`config.mk`:
```
export PLATFORM = ihp-sg13g2
export DESIGN_NAME = edge_update_queue_flat
export DESIGN_NICKNAME = d
export VERILOG_FILES = /design/src/rtl/edge_update_queue_if.sv /design/src/rtl/edge_update_queue.sv /design/src/flat_wrapper.sv
export SDC_FILE = /design/constraint.sdc
export NUM_CORES = 1
export LEC_CHECK = 0
export ABC_AREA = 1
export CELL_PAD_IN_SITES_DETAIL_PLACEMENT = 1
export CELL_PAD_IN_SITES_GLOBAL_PLACEMENT = 1
export CORE_MARGIN = 24
export CORE_UTILIZATION = 50
export CTS_CLUSTER_SIZE = 4
export DETAILED_ROUTE_END_ITERATION = 10
export DONT_BUFFER_PORTS = 1
export PLACE_DENSITY = 0.83
export SLEW_MARGIN = 25
export SYNTH_ARGS = -nofsm -noshare
export SYNTH_HDL_FRONTEND = slang
export SYNTH_SLANG_ARGS = --single-unit
```
`constraint.sdc`:
```
create_clock -name clk -period 1.44 [get_ports clk]
set_input_delay 0 -clock clk [delete_from_list [all_inputs] [get_ports clk]]
set_output_delay 0 -clock clk [all_outputs]
set_load 0.02 [all_outputs]
```
`src/rtl/edge_update_queue_if.sv`:
```
// Bus bundle for edge_update_queue: Avalon-MM slave register port plus the
// update handshake toward the path-search engine.
interface edge_update_queue_if #(
  parameter int NODE_W   = 3,
  parameter int WEIGHT_W = 32
);
  logic                chipselect;
  logic                write;
  logic                read;
  logic [2:0]          address;
  logic [31:0]         writedata;
  logic [31:0]         readdata;
  logic                upd_start;
  logic [NODE_W-1:0]   upd_src;
  logic [NODE_W-1:0]   upd_dst;
  logic [WEIGHT_W-1:0] upd_weight;
  logic                upd_done;

  modport slave (
    input  chipselect, write, read, address, writedata, upd_done,
    output readdata, upd_start, upd_src, upd_dst, upd_weight
  );

  modport master (
    output chipselect, write, read, address, writedata, upd_done,
    input  readdata, upd_start, upd_src, upd_dst, upd_weight
  );
endinterface

```
`src/rtl/edge_update_queue.sv`:
```
// Queues software-written edge updates in a FIFO and issues them one at a
// time to the path-search engine, waiting for upd_done between updates.
module edge_update_queue #(
  parameter int NODE_W   = 3,
  parameter int WEIGHT_W = 32,
  parameter int DEPTH    = 8
) (
  input  logic                clk,
  input  logic                reset,
  edge_update_queue_if.slave  bus
);
  localparam int PTR_W = $clog2(DEPTH);
  localparam int CNT_W = PTR_W + 1;
  localparam int ENT_W = 2 * NODE_W + WEIGHT_W;
  localparam logic [CNT_W-1:0] FULL_CNT = CNT_W'(DEPTH);

  localparam logic [1:0] S_IDLE  = 2'd0;
  localparam logic [1:0] S_ISSUE = 2'd1;
  localparam logic [1:0] S_WAIT  = 2'd2;

  logic [1:0]          r_state;
  logic [CNT_W-1:0]    r_count;
  logic [PTR_W-1:0]    r_wr_ptr;
  logic [PTR_W-1:0]    r_rd_ptr;
  logic                r_overflow;
  logic [NODE_W-1:0]   r_stg_src;
  logic [NODE_W-1:0]   r_stg_dst;
  logic [NODE_W-1:0]   r_upd_src;
  logic [NODE_W-1:0]   r_upd_dst;
  logic [WEIGHT_W-1:0] r_upd_weight;
  logic                r_upd_start;
  logic [ENT_W-1:0]    r_mem [DEPTH];

  logic             w_wr;
  logic             w_stage;
  logic             w_commit;
  logic             w_ctrl;
  logic             w_clr_ovf;
  logic             w_flush;
  logic             w_full;
  logic             w_empty;
  logic             w_pop;
  logic             w_push;
  logic             w_drop;
  logic [ENT_W-1:0] w_entry;
  logic [7:0]       w_cnt8;
  logic [31:0]      w_status;

  assign w_wr      = bus.chipselect & bus.write;
  assign w_stage   = w_wr && (bus.address == 3'd0);
  assign w_commit  = w_wr && (bus.address == 3'd1);
  assign w_ctrl    = w_wr && (bus.address == 3'd2);
  assign w_clr_ovf = w_ctrl & bus.writedata[0];
  assign w_flush   = w_ctrl & bus.writedata[1];

  assign w_full  = (r_count == FULL_CNT);
  assign w_empty = (r_count == '0);

  // A flush empties the queue, so it also suppresses a pop in the same cycle.
  assign w_pop   = (r_state == S_IDLE) && !w_empty && !w_flush;
  assign w_push  = w_commit && !w_flush && (!w_full || w_pop);
  assign w_drop  = w_commit && !w_flush && w_full && !w_pop;
  assign w_entry = {r_stg_src, r_stg_dst, bus.writedata[WEIGHT_W-1:0]};

  assign w_cnt8   = 8'(r_count);
  assign w_status = {20'd0, w_empty, w_full, (r_state != S_IDLE), r_overflow, w_cnt8};

  assign bus.readdata   = (bus.chipselect && bus.read && bus.address == 3'd3) ? w_status : 32'd0;
  assign bus.upd_start  = r_upd_start;
  assign bus.upd_src    = r_upd_src;
  assign bus.upd_dst    = r_upd_dst;
  assign bus.upd_weight = r_upd_weight;

  // NOTE: the storage array has no reset; count and pointers define which
  // entries are valid, so the array can map onto plain RAM.
  always_ff @(posedge clk) begin
    if (w_push) r_mem[r_wr_ptr] <= w_entry;
  end

  // NOTE: all sequential state uses non-blocking assignments so every
  // register samples pre-edge values, e.g. the head read above a same-edge push.
  always_ff @(posedge clk) begin
    if (reset) begin
      r_count    <= '0;
      r_wr_ptr   <= '0;
      r_rd_ptr   <= '0;
      r_overflow <= 1'b0;
      r_stg_src  <= '0;
      r_stg_dst  <= '0;
    end else begin
      if (w_stage) begin
        r_stg_src <= bus.writedata[2*NODE_W-1:NODE_W];
        r_stg_dst <= bus.writedata[NODE_W-1:0];
      end
      if (w_clr_ovf)   r_overflow <= 1'b0;
      else if (w_drop) r_overflow <= 1'b1;

      if (w_flush) begin
        r_count  <= '0;
        r_wr_ptr <= '0;
        r_rd_ptr <= '0;
      end else begin
        if (w_push) r_wr_ptr <= r_wr_ptr + PTR_W'(1);
        if (w_pop)  r_rd_ptr <= r_rd_ptr + PTR_W'(1);
        case ({w_push, w_pop})
          2'b10:   r_count <= r_count + CNT_W'(1);
          2'b01:   r_count <= r_count - CNT_W'(1);
          default: r_count <= r_count;
        endcase
      end
    end
  end

  // Update sequencer: pop into the output registers, pulse start, await done.
  always_ff @(posedge clk) begin
    if (reset) begin
      r_state      <= S_IDLE;
      r_upd_start  <= 1'b0;
      r_upd_src    <= '0;
      r_upd_dst    <= '0;
      r_upd_weight <= '0;
    end else begin
      r_upd_start <= 1'b0;
      case (r_state)
        S_IDLE: begin
          if (w_pop) begin
            {r_upd_src, r_upd_dst, r_upd_weight} <= r_mem[r_rd_ptr];
            r_state <= S_ISSUE;
          end
        end
        S_ISSUE: begin
          r_upd_start <= 1'b1;
          r_state     <= S_WAIT;
        end
        S_WAIT: begin
          if (bus.upd_done) r_state <= S_IDLE;
        end
        default: r_state <= S_IDLE;
      endcase
    end
  end
endmodule

```
`src/flat_wrapper.sv`:
```
// flat-port wrapper written by rule: the top's interface ports become plain ports
module edge_update_queue_flat 
#(
  parameter int NODE_W   = 3,
  parameter int WEIGHT_W = 32,
  parameter int DEPTH    = 8
)
  (clk, reset, bus_chipselect, bus_write, bus_read, bus_address, bus_writedata, bus_upd_done, bus_readdata, bus_upd_start, bus_upd_src, bus_upd_dst, bus_upd_weight);
  edge_update_queue_if #(.NODE_W(NODE_W), .WEIGHT_W(WEIGHT_W)) bus_i ();
  input  logic clk;
  input  logic reset;
  input wire logic [$bits(bus_i.chipselect)-1:0] bus_chipselect;
  input wire logic [$bits(bus_i.write)-1:0] bus_write;
  input wire logic [$bits(bus_i.read)-1:0] bus_read;
  input wire logic [$bits(bus_i.address)-1:0] bus_address;
  input wire logic [$bits(bus_i.writedata)-1:0] bus_writedata;
  input wire logic [$bits(bus_i.upd_done)-1:0] bus_upd_done;
  output wire logic [$bits(bus_i.readdata)-1:0] bus_readdata;
  output wire logic [$bits(bus_i.upd_start)-1:0] bus_upd_start;
  output wire logic [$bits(bus_i.upd_src)-1:0] bus_upd_src;
  output wire logic [$bits(bus_i.upd_dst)-1:0] bus_upd_dst;
  output wire logic [$bits(bus_i.upd_weight)-1:0] bus_upd_weight;
  assign bus_i.chipselect = bus_chipselect;
  assign bus_i.write = bus_write;
  assign bus_i.read = bus_read;
  assign bus_i.address = bus_address;
  assign bus_i.writedata = bus_writedata;
  assign bus_i.upd_done = bus_upd_done;
  assign bus_readdata = bus_i.readdata;
  assign bus_upd_start = bus_i.upd_start;
  assign bus_upd_src = bus_i.upd_src;
  assign bus_upd_dst = bus_i.upd_dst;
  assign bus_upd_weight = bus_i.upd_weight;
  edge_update_queue #(.NODE_W(NODE_W), .WEIGHT_W(WEIGHT_W), .DEPTH(DEPTH)) u_core (.clk(clk), .reset(reset), .bus(bus_i));
endmodule
```
==> results by group, run 1 <==
Status
  – Outcome: finished, violations left
  – Violations in the final reports: negative hold slack, max-fanout violations, negative setup slack

Route
  – Drt wl/cell: between 30 and 40 µm
  – Detail Route Antenna Nets: 0
  – Post-Route WL: roughly 93000 µm
  – # DRC: 0
  – Via Count: ~16k
  – Drt first pass iters: 5
  – Drt initial violations: 1482
  – Vias per cell: ~6.5

Finish
  – Nets: 2541
  – Leading cell types in the layout, fill and taps excluded: tiehi (362), dfrbpq_1 (359), nand2_1 (347), o21ai_1 (306), nand3_1 (137)
  – Ant. Diodes: 0
  – Commonest non-fill, non-tap cell in the layout: tiehi
  – Share of layout cells above drive strength 1: about an eighth
  – Growth of design area from synthesis to finish: 34.1%

Setup path
  – Crit Path Max Fanout: 3
  – WP data required: ~1700 ps
  – Worst path arrival time: between 1500 and 2000 ps
  – CP most frequent cell: buf_1
  – Buf/Inv on CP: 9
  – CP endpoint kind: register
  – Reg2Reg Setup Slack: -100 ps
  – Slowest-stage cell, CP: dfrbpq_2
  – RR Startpoint: u_core.r_count[1]
  – Cell family with most CP delay: buffers and inverters
  – CP cell instances: nor3_2 > and2_2 > a21oi_2 > inv_2 > buf_1 > buf_1 > buf_1 > buf_1 > buf_1 > buf_1 > buf_1 > buf_1 > nand2_1 > a21oi_1
  – Reg2Reg Depth: 14
  – Crit Path Category: reg -> reg
  – Max incr delay on CP: around 200 ps
  – CP Launch Type: register
  – Critical R2R Capture: u_core.r_wr_ptr[0]

Die
  – Tap cells: 0
  – Die height: roughly 290 µm
  – Io pins: ~110
  – Chip Width: between 200 and 300 µm
  – Core Area: about 60000 µm²
  – Row Count: 64
  – Die area: 86900 µm²
  – Starting density of the core: approximately half

Run
  – Max Cap Viol: 0

Pwr
  – Pwr Total: roughly 37 mW
  – Pwr dens: around 900 nW/µm²
  – Leak Pwr: 1220 nW
  – Peak supply drop: 40.3 mV

Clock tree
  – # H-tree levels: 4
  – Sink Count: roughly 360
  – Root Driver: buf_8
  – CTS Buf Count: ~110
  – CTS clock-pin slew for the worst setup and hold paths: 20 ps
  – CTS tree: built
  – Bufs on Longest Clock Path: 3
  – Latest clock arrival within the worst-skew pair: 420 ps

Synth
  – Yosys reg bits: 362
  – Register area share after synthesis: 58.2%
  – Post-Synthesis Cells: between 1.5k and 2k
  – Unique masters post-synth: 32
  – Syn Area/Cell: roughly 17 µm²
  – Cell area after synthesis: 30400 µm²
  – Yosys warning count: 1
  – Leading register cell type out of synthesis: dfrbpq_1

Timing
  – Pins over their fanout limit: 2
  – Setup Total Neg Slack: -731 ps
  – Final min period: ~1500 ps
  – Slew Viols, Final: 0
  – Fin Hold WS: -18.2 ps
  – Skew final: between 10 and 15 ps
  – F_max: 649 MHz
  – Relative max-transition margin: slightly below 80%
  – Least-Margin Pin Slew: 568 ps
  – RSZ-0062 raised after global routing: true
  – Setup-failing EPs final: 33
  – Fin crit share: 107%
  – Worst Slack Setup Final: -101 ps
  – Final Hold Vio Count: 1

Global route
  – Global route overflow: 0
  – Initial antenna violation count: 0
  – First-pass GRT wire length: between 100000 and 150000 µm
  – GRT Overall Usage: between 10% and 20%
  – Largest net degree at the start of global routing: 34
  – Vias in the first global route: ~16k

Min path
  – Hold Crit Endpoint: u_core.bus.upd_weight[20]
  – Hold Crit Class: in -> reg
  – Hold Path Depth: 4
  – Hold Startpoint: reset

Placed design
  – Detailed placement HPWL: slightly above 50000 µm
  – Final GP Congestion: about 0.48
  – IO Port Bufs: 0
==> logic make-up after synthesis <==
logic type | count (synthesis) | share of synthesized area [%]
AND/OR/NAND/NOR | 756 | 20.2
AO/OA/AOI/OAI | 476 | 14.5
flip-flops | 362 | 58.2
buffers and inverters | 239 | 6.70
multiplexers | 4 | 0.238
XOR/XNOR | 2 | 0.0953
other | 2 | 0.0477
==> per-stage QoR <==
| stage | utilization, % | hold slack, ps | std cells | area, µm² | setup WS (ps) |
|---|---|---|---|---|---|
| 2_1_floorplan | - | 86.6 | 2225 | 33200 | 284 |
| 3_3_place_gp | 56.8 | 77.5 | 2305 | 33900 | 24.0 |
| 3_5_place_dp | 56.8 | 78.7 | 2308 | 33900 | -160 |
| 4_1_cts | 66.7 | -373 | 2469 | 39800 | -14.2 |
| 5_1_grt | 68.4 | -7.72 | 2504 | 40800 | -239 |
| 6_report | 68.4 | -18.2 | 2504 | 40800 | -101 |
==> flip-flops by register name, indices dropped and copies added, names as in the netlist <==
name	count
u_core.r_mem	304
u_core.bus.upd_weight	32
u_core.r_count	4
u_core.bus.upd_dst	3
u_core.bus.upd_src	3
u_core.r_rd_ptr	3
u_core.r_stg_dst	3
u_core.r_stg_src	3
u_core.r_wr_ptr	3
u_core.r_state	2
u_core.bus.upd_start	1
u_core.r_overflow	1
==> synth_stat cells (3+ instances only) <==
master    number  share of area [%]
a21oi_1      136                4.1
a221oi_1       5               0.24
a22oi_1       25               0.89
and2_1         6               0.18
buf_1         85                2.0
buf_2         35                1.0
buf_4         22                1.0
buf_8         14                1.1
dfrbpq_1     362                 58
inv_1         81                1.4
mux2_1         4               0.24
nand2_1      352                8.4
nand2_2        9               0.32
nand2b_1     127                3.8
nand3_1      137                4.1
nor2_1        70                1.7
nor2_2         3               0.11
nor2b_1       17               0.51
nor3_1        18               0.54
nor4_1         8               0.29
o21ai_1      306                9.1
==> metal layers <==
| layer | up-vias | GRT usage (%) | routed length [µm] |
|---|---|---|---|
| Metal2 | 8131 | 33.4 | 51300 |
| Metal5 | - | 0 | 89 |
| Metal3 | 828 | 16.7 | 34300 |
| Metal4 | 18 | 1.18 | 7010 |
| Metal1 | 7362 | - | - |
==> cell type report <==
| type | count | area (µm²) |
|---|---|---|
| Fill cell | 3617 | 18900 |
| Multi-Input combinational cell | 1238 | 10700 |
| Sequential cell | 362 | 17700 |
| Timing Repair Buffer | 321 | 3990 |
| Tie cell | 386 | 2800 |
| Clock buffer | 113 | 5100 |
| Inverter | 83 | 470 |
| Clock inverter | 1 | 7.26 |
==> what timing repair did <==
action / 4_1_cts / 5_1_grt
cloned: 0 / 0
pin swaps: 3 / 12
setup endpoints to repair: 171 / 256
setup buffers: 4 / 30
hold buffers: 43 / 7
gates resized for setup: 22 / 108
endpoints found under the hold margin: 297 / 32
==> worst min-delay path, cell delays in order <==
cell	delay (ps)
buf_16	60
inv_1	170
o21ai_1	90
a21oi_1	40
==> worst max path at each step <==
stage | from | to | slack, ps | depth (start not counted)
CTS | u_core.r_state[0] | u_core.bus.upd_weight[5] | -10 | 7
finish | u_core.r_count[1] | u_core.r_wr_ptr[0] | -100 | 14
floorplan | u_core.r_count[0] | u_core.r_mem[6][32] | 280 | 10
global route | u_core.r_count[1] | u_core.r_wr_ptr[0] | -240 | 14
global placement | u_core.r_count[1] | u_core.r_mem[2][3] | 20 | 10
detailed placement | u_core.r_state[1] | u_core.r_mem[0][21] | -160 | 10
==> power by group <==
| group | internal, mW | switching [mW] | total [mW] |
|---|---|---|---|
| logic | 1.89 | 3.67 | 5.56 |
| clock network | 11.3 | 4.49 | 15.8 |
| registers | 14.7 | 0.575 | 15.2 |
Power figures use the tool's default switching activity.
==> run 2, diff against run 1 <==
--- a/config.mk
+++ b/config.mk
@@ -13,6 +13,7 @@
 export CTS_CLUSTER_SIZE = 4
 export DETAILED_ROUTE_END_ITERATION = 10
 export DONT_BUFFER_PORTS = 1
+export HOLD_SLACK_MARGIN = 0.03
 export PLACE_DENSITY = 0.83
 export SLEW_MARGIN = 25
 export SYNTH_ARGS = -nofsm -noshare
==> run 2 against run 1 <==
Net effect: sequential cell count unchanged; largest cell class unchanged; register-to-register slack better by 20 ps; maximum frequency increased by 1.0%; clock power barely moved; the flow finishes with violations (max-fanout violations, negative setup slack); die area unchanged; first-iteration DRC count shrank 0.74%; clock skew is 6.5 ps higher; global-route usage is 0.46 points higher.
==> results by group, run 2 (synthesis results as in run 1) <==
Global route
  – Initial antenna violation count: 0 (unchanged)
  – Global route overflow: 0 (unchanged)
  – Largest net degree at the start of global routing: 34 (unchanged)
  – Vias in the first global route: 15.8k (was 15.6k)
  – First-pass GRT wire length: 127000 µm (was 123000 µm)
  – GRT Overall Usage: 12.8% (was 12.4%)

Finish
  – Ant. Diodes: 0 (unchanged)
  – Largest register FFs: 304 (unchanged)
  – Share of layout cells above drive strength 1: 11.9% (was 12.0%)
  – Largest Register: u_core.r_mem (unchanged)
  – Nets: 2536 (was 2541)
  – Commonest non-fill, non-tap cell in the layout: tiehi (unchanged)
  – Leading cell types in the layout, fill and taps excluded: tiehi (362), dfrbpq_1 (357), nand2_1 (349), o21ai_1 (306), nand3_1 (137) (was tiehi (362), dfrbpq_1 (359), nand2_1 (347), o21ai_1 (306), nand3_1 (137))
  – Growth of design area from synthesis to finish: 34.3% (was 34.1%)

Clock tree
  – Sink Count: 362 (unchanged)
  – Root Driver: buf_8 (unchanged)
  – CTS tree: built (unchanged)
  – # H-tree levels: 4 (unchanged)
  – Latest clock arrival within the worst-skew pair: 430 ps (was 420 ps)
  – CTS clock-pin slew for the worst setup and hold paths: 20 ps (about the same)
  – CTS Buf Count: 108 (unchanged)
  – Bufs on Longest Clock Path: 3 (unchanged)

Pwr
  – Peak supply drop: 22.0 mV (was 40.3 mV)
  – Pwr dens: 896 nW/µm² (about the same)
  – Leak Pwr: 1220 nW (about the same)
  – Pwr Total: 36.6 mW (about the same)

Run
  – Max Cap Viol: 0 (unchanged)

Die
  – Io pins: 112 (unchanged)
  – Starting density of the core: 51.0% (unchanged)
  – Chip Width: 295 µm (unchanged)
  – Core Area: 59700 µm² (unchanged)
  – Die height: 295 µm (unchanged)
  – Tap cells: 0 (unchanged)
  – Row Count: 64 (unchanged)
  – Die area: 86900 µm² (unchanged)

Placed design
  – Detailed placement HPWL: 51700 µm (unchanged)
  – Final GP Congestion: 0.477 (unchanged)
  – IO Port Bufs: 0 (unchanged)

Min path
  – Hold Crit Endpoint: u_core.r_wr_ptr[0] (was u_core.bus.upd_weight[20])
  – Hold Crit Class: in -> reg (unchanged)
  – Hold Path Depth: 4 (unchanged)
  – Hold Startpoint: bus_writedata[1] (was reset)

Setup path
  – WP data required: 1710 ps (was 1720 ps)
  – Crit Path Category: reg -> reg (unchanged)
  – CP endpoint kind: register (unchanged)
  – Crit Path Max Fanout: 8 (was 3)
  – Critical R2R Capture: u_core.bus.upd_weight[23] (was u_core.r_wr_ptr[0])
  – Reg2Reg Setup Slack: -90 ps (was -100 ps)
  – Reg2Reg Depth: 8 (was 14)
  – CP Launch Type: register (unchanged)
  – Worst path arrival time: 1800 ps (was 1820 ps)
  – RR Startpoint: u_core.r_rd_ptr[0] (was u_core.r_count[1])

Timing
  – Fin Hold WS: 91.4 ps (was -18.2 ps)
  – Slew Viols, Final: 0 (unchanged)
  – Pins over their fanout limit: 2 (unchanged)
  – Final min period: 1530 ps (was 1540 ps)
  – Skew final: 17.4 ps (was 10.9 ps)
  – Relative max-transition margin: 79.8% (was 77.3%)
  – Fin crit share: 106% (was 107%)
  – Worst Slack Setup Final: -85.3 ps (was -101 ps)
  – Final Hold Vio Count: 0 (was 1)
  – RSZ-0062 raised after global routing: true (unchanged)
  – F_max: 656 MHz (was 649 MHz)
  – Setup Total Neg Slack: -409 ps (was -731 ps)
  – Setup-failing EPs final: 12 (was 33)
  – Least-Margin Pin Slew: 507 ps (was 568 ps)

Route
  – Via Count: 16.4k (was 16.3k)
  – # DRC: 0 (unchanged)
  – Detail Route Antenna Nets: 0 (unchanged)
  – Post-Route WL: 93500 µm (was 92700 µm)
  – Drt initial violations: 1471 (was 1482)
  – Drt first pass iters: 5 (unchanged)
  – Drt wl/cell: 37.4 µm (was 37.0 µm)
  – Vias per cell: 6.56 (was 6.53)

Status
  – Violations in the final reports: max-fanout violations, negative setup slack (was negative hold slack, max-fanout violations, negative setup slack)
  – Outcome: finished, violations left (unchanged)
==> run 2: cell count changes in the layout (fill, tap and decap cells not counted), sizes merged <==
| cell | delta |
|---|---|
| dlygate4sd2 | +1 |
| buf | -7 |
| dlygate4sd3 | +1 |
==> run 2: worst max-delay path, cell delays in order (launching register included) <==
cell and delay [ps]:
dfrbpq_1 270, nand2_1 140, inv_1 170, buf_4 200, buf_2 160, a22oi_1 90
nand3_1 80, nand3_1 120, a21oi_1 140
==> run 2: how the worst max path moves through the flow <==
stage / startpoint / to / slack, ps / depth (start not counted)
floorplan: u_core.r_count[0] / u_core.r_mem[6][32] / 280 / 10
global placement: u_core.r_count[1] / u_core.r_mem[2][3] / 20 / 10
detailed placement: u_core.r_state[1] / u_core.r_mem[0][21] / -160 / 10
CTS: u_core.r_state[0] / u_core.bus.upd_weight[5] / -10 / 7
global route: u_core.r_rd_ptr[1] / u_core.bus.upd_src[2] / -150 / 10
finish: u_core.r_rd_ptr[0] / u_core.bus.upd_weight[23] / -90 / 8
==> run 2: what timing repair did <==
item	CTS	global route
setup buffers	4	24
pin swaps	3	10
endpoints found under the hold margin	299	33
gates resized for setup	22	104
endpoints found under the setup margin	171	257
hold buffers	45	7
==> run 2: stage by stage <==
stage | setup slack [ps] | instance area, µm² | cells | util, %
finish | -85.3 | 40900 | 2499 | 68.5
global route | -153 | 40900 | 2499 | 68.5
CTS | -14.2 | 39800 | 2471 | 66.8
detailed placement | -160 | 33900 | 2308 | 56.8
global placement | 24.0 | 33900 | 2305 | 56.8
floorplan | 284 | 33200 | 2225 | -
==> run 2: power by group <==
group	switching (mW)	internal (mW)
clock	4.50	11.3
sequential	0.573	14.7
combinational	3.66	1.93
total	8.73	27.9
==> run 2: layout make-up <==
type,instances,area [µm²]
inverter,83,472
timing repair buffer,316,4050
fill,3596,18800
tie,386,2800
sequential,362,17700
multi-input combinational,1238,10700
clock buffer,113,5100
clock inverter,1,7.26
==> run 2: metal layers <==
metal,vias up,GRT usage (%),routed length (µm)
Metal1,7339,-,-
Metal2,8114,35.1,51100
Metal3,917,17.0,33900
Metal4,13,1.22,8450
Metal5,-,0,151
==> run 3, diff against run 2 <==
--- a/config.mk
+++ b/config.mk
@@ -15,6 +15,7 @@
 export DONT_BUFFER_PORTS = 1
 export HOLD_SLACK_MARGIN = 0.03
 export PLACE_DENSITY = 0.83
+export RECOVER_POWER = 50
 export SLEW_MARGIN = 25
 export SYNTH_ARGS = -nofsm -noshare
 export SYNTH_HDL_FRONTEND = slang
==> run 3 against run 2 <==
Net effect: maximum frequency is essentially flat; largest cell class unchanged; the run still ends with max-fanout violations, negative setup slack unresolved; hold slack gained 1.2 ps; sequential power is essentially flat; non-clock buffer count is the same; core utilization is essentially flat; clock-buffer cell count is the same.
==> results by group, run 3 (synthesis results as in run 1) <==
Finish
  – Multi-input logic area: 10700 µm² (about the same)
  – Largest Register: u_core.r_mem (unchanged)
  – Final Non-Filler Cells: 2499 (unchanged)
  – Growth of design area from synthesis to finish: 34.3% (about the same)
  – Commonest non-fill, non-tap cell in the layout: tiehi (unchanged)
  – Design area: 40900 µm² (about the same)
  – Nets: 2536 (unchanged)
  – Sequential Area: 17700 µm² (about the same)
  – Largest register FFs: 304 (unchanged)
  – Leading cell types in the layout, fill and taps excluded: tiehi (362), dfrbpq_1 (358), nand2_1 (350), o21ai_1 (306), nand3_1 (137) (was tiehi (362), dfrbpq_1 (357), nand2_1 (349), o21ai_1 (306), nand3_1 (137))
  – Share of layout cells above drive strength 1: 11.8% (was 11.9%)
  – Fill cells: 3597 (was 3596)
  – Ant. Diodes: 0 (unchanged)

Setup path
  – Worst path arrival time: 1800 ps (about the same)
  – CP endpoint kind: register (unchanged)
  – Cell family with most CP delay: buffers and inverters (unchanged)
  – Max incr delay on CP: 210 ps (was 270 ps)
  – Crit Path Max Fanout: 8 (unchanged)
  – Reg2Reg Setup Slack: -90 ps (about the same)
  – CP Launch Type: register (unchanged)
  – Buf/Inv on CP: 4 (was 3)
  – CP cell instances: inv_1 > nor2_1 > buf_2 > buf_8 > buf_2 > a21oi_1 > nand3_1 > nand3_1 > a21oi_1 (was nand2_1 > inv_1 > buf_4 > buf_2 > a22oi_1 > nand3_1 > nand3_1 > a21oi_1)
  – WP data required: 1710 ps (about the same)
  – Slowest-stage cell, CP: dfrbpq_1 (unchanged)
  – Crit Path Category: reg -> reg (unchanged)

Global route
  – Global route overflow: 0 (unchanged)
  – Largest net degree at the start of global routing: 34 (unchanged)
  – Initial antenna violation count: 0 (unchanged)
  – GRT Overall Usage: 12.8% (unchanged)
  – Vias in the first global route: 15.8k (unchanged)
  – First-pass GRT wire length: 127000 µm (unchanged)

Die
  – Die area: 86900 µm² (unchanged)
  – Tap cells: 0 (unchanged)
  – Row Count: 64 (unchanged)
  – Core Area: 59700 µm² (unchanged)
  – Chip Width: 295 µm (unchanged)
  – Die height: 295 µm (unchanged)
  – Io pins: 112 (unchanged)
  – Starting density of the core: 51.0% (unchanged)

Route
  – Wire length on Metal4: 8330 µm (was 8450 µm)
  – Drt initial violations: 1521 (was 1471)
  – Drt wl/cell: 37.4 µm (about the same)
  – Max Used Layer: Metal5 (unchanged)
  – Metal2 Routed Length: 51200 µm (was 51100 µm)
  – Vias per cell: 6.57 (was 6.56)
  – Metal3 wire len: 34000 µm (was 33900 µm)
  – Post-Route WL: 93600 µm (was 93500 µm)
  – Via Count: 16.4k (about the same)
  – # DRC: 0 (unchanged)
  – Detail Route Antenna Nets: 0 (unchanged)
  – Drt first pass iters: 5 (unchanged)

Pwr
  – Leak Pwr: 1220 nW (about the same)
  – Gate power share: 15.3% (about the same)
  – Sequential power share: 41.6% (about the same)
  – Pwr Total: 36.7 mW (was 36.6 mW)
  – Sw frac: 23.9% (was 23.8%)
  – Peak supply drop: 22.1 mV (was 22.0 mV)
  – Net Sw Power: 8.76 mW (was 8.73 mW)
  – Pwr dens: 896 nW/µm² (about the same)
  – Internal Pwr Total: 27.9 mW (about the same)
  – Clock power frac: 43.2% (was 43.1%)

Clock tree
  – CTS clock-pin slew for the worst setup and hold paths: 20 ps (about the same)
  – Latest clock arrival within the worst-skew pair: 430 ps (about the same)
  – # H-tree levels: 4 (unchanged)
  – Sink Count: 362 (unchanged)
  – CTS Buf Count: 108 (unchanged)
  – Bufs on Longest Clock Path: 3 (unchanged)
  – CTS tree: built (unchanged)
  – Root Driver: buf_8 (unchanged)

Timing
  – Final min period: 1530 ps (about the same)
  – Slew Viols, Final: 0 (unchanged)
  – Least-Margin Pin Slew: 506 ps (was 507 ps)
  – Setup Total Neg Slack: -369 ps (was -409 ps)
  – Final Hold Vio Count: 0 (unchanged)
  – Setup-failing EPs final: 11 (was 12)
  – Pins over their fanout limit: 2 (unchanged)
  – RSZ-0062 raised after global routing: true (unchanged)
  – Worst Slack Setup Final: -85.5 ps (was -85.3 ps)
  – Skew final: 17.1 ps (was 17.4 ps)
  – F_max: 656 MHz (about the same)
  – Relative max-transition margin: 79.8% (about the same)
  – Fin crit share: 106% (about the same)
  – Fin Hold WS: 92.7 ps (was 91.4 ps)

Min path
  – Hold Crit Class: in -> reg (unchanged)

Placed design
  – IO Port Bufs: 0 (unchanged)
  – Dpl cells: 2308 (unchanged)
  – Final GP Congestion: 0.477 (unchanged)
  – Area after DPL: 33900 µm² (unchanged)
  – Detailed placement HPWL: 51700 µm (unchanged)

Run
  – Max Cap Viol: 0 (unchanged)

Status
  – Violations in the final reports: max-fanout violations, negative setup slack (unchanged)
  – Outcome: finished, violations left (unchanged)
## run 3: worst register-to-register path, stage delays in order (launching register included)
cell      delay, ps
dfrbpq_1        210
inv_1            70
nor2_1          150
buf_2           210
buf_8           140
buf_2           140
a21oi_1         110
nand3_1          80
nand3_1         120
a21oi_1         140
## run 3: per-layer routing
| metal | vias up | track usage, % |
|---|---|---|
| Metal4 | 7 | 1.22 |
| Metal5 | - | 0 |
| Metal1 | 7342 | - |
| Metal3 | 917 | 17.0 |
| Metal2 | 8162 | 35.1 |
## run 3: path summary, 6_finish.rpt
| path | depth (start not counted) | startpoint | to |
|---|---|---|---|
| worst max register to register | 9 | u_core.r_rd_ptr[1] | u_core.bus.upd_weight[23] |
| worst max-delay path | 9 | u_core.r_rd_ptr[1] | u_core.bus.upd_weight[23] |
| worst min register to register | 2 | u_core.r_mem[0][17] | u_core.r_mem[0][17] |
| worst min-delay path | 5 | reset | u_core.bus.upd_src[0] |
## run 3: power groups by stage
stage | clock network [mW] | registers (mW) | logic [mW]
floorplan | 0 | 15.1 | 2.86
global placement | 0 | 15.3 | 4.45
detailed placement | 0 | 15.3 | 4.62
CTS | 15.6 | 15.2 | 4.92
global route | 16.2 | 15.3 | 6.04
finish | 15.8 | 15.2 | 5.60
## run 3: metrics by stage
| step | util [%] | setup slack [ps] |
|---|---|---|
| 5_1_grt | 68.5 | -153 |
| 2_1_floorplan | - | 284 |
| 6_report | 68.5 | -85.5 |
| 4_1_cts | 66.8 | -14.2 |
| 3_3_place_gp | 56.8 | 24.0 |
| 3_5_place_dp | 56.8 | -160 |
## run 3: timing repair
item | in CTS | in global routing
pin swaps | 3 | 10
hold buffers | 45 | 7
hold endpoints to repair | 299 | 33
endpoints found under the setup margin | 171 | 257
resized for setup | 22 | 104
setup buffers | 4 | 24
## run 3: final cells by class
| cell class | count | area share [%] |
|---|---|---|
| Tie cell | 386 | 6.85 |
| Inverter | 83 | 1.15 |
| Multi-Input combinational cell | 1238 | 26.2 |
| Sequential cell | 362 | 43.4 |
| Clock buffer | 113 | 12.5 |
| Timing Repair Buffer | 316 | 9.91 |
| Clock inverter | 1 | 0.0177 |
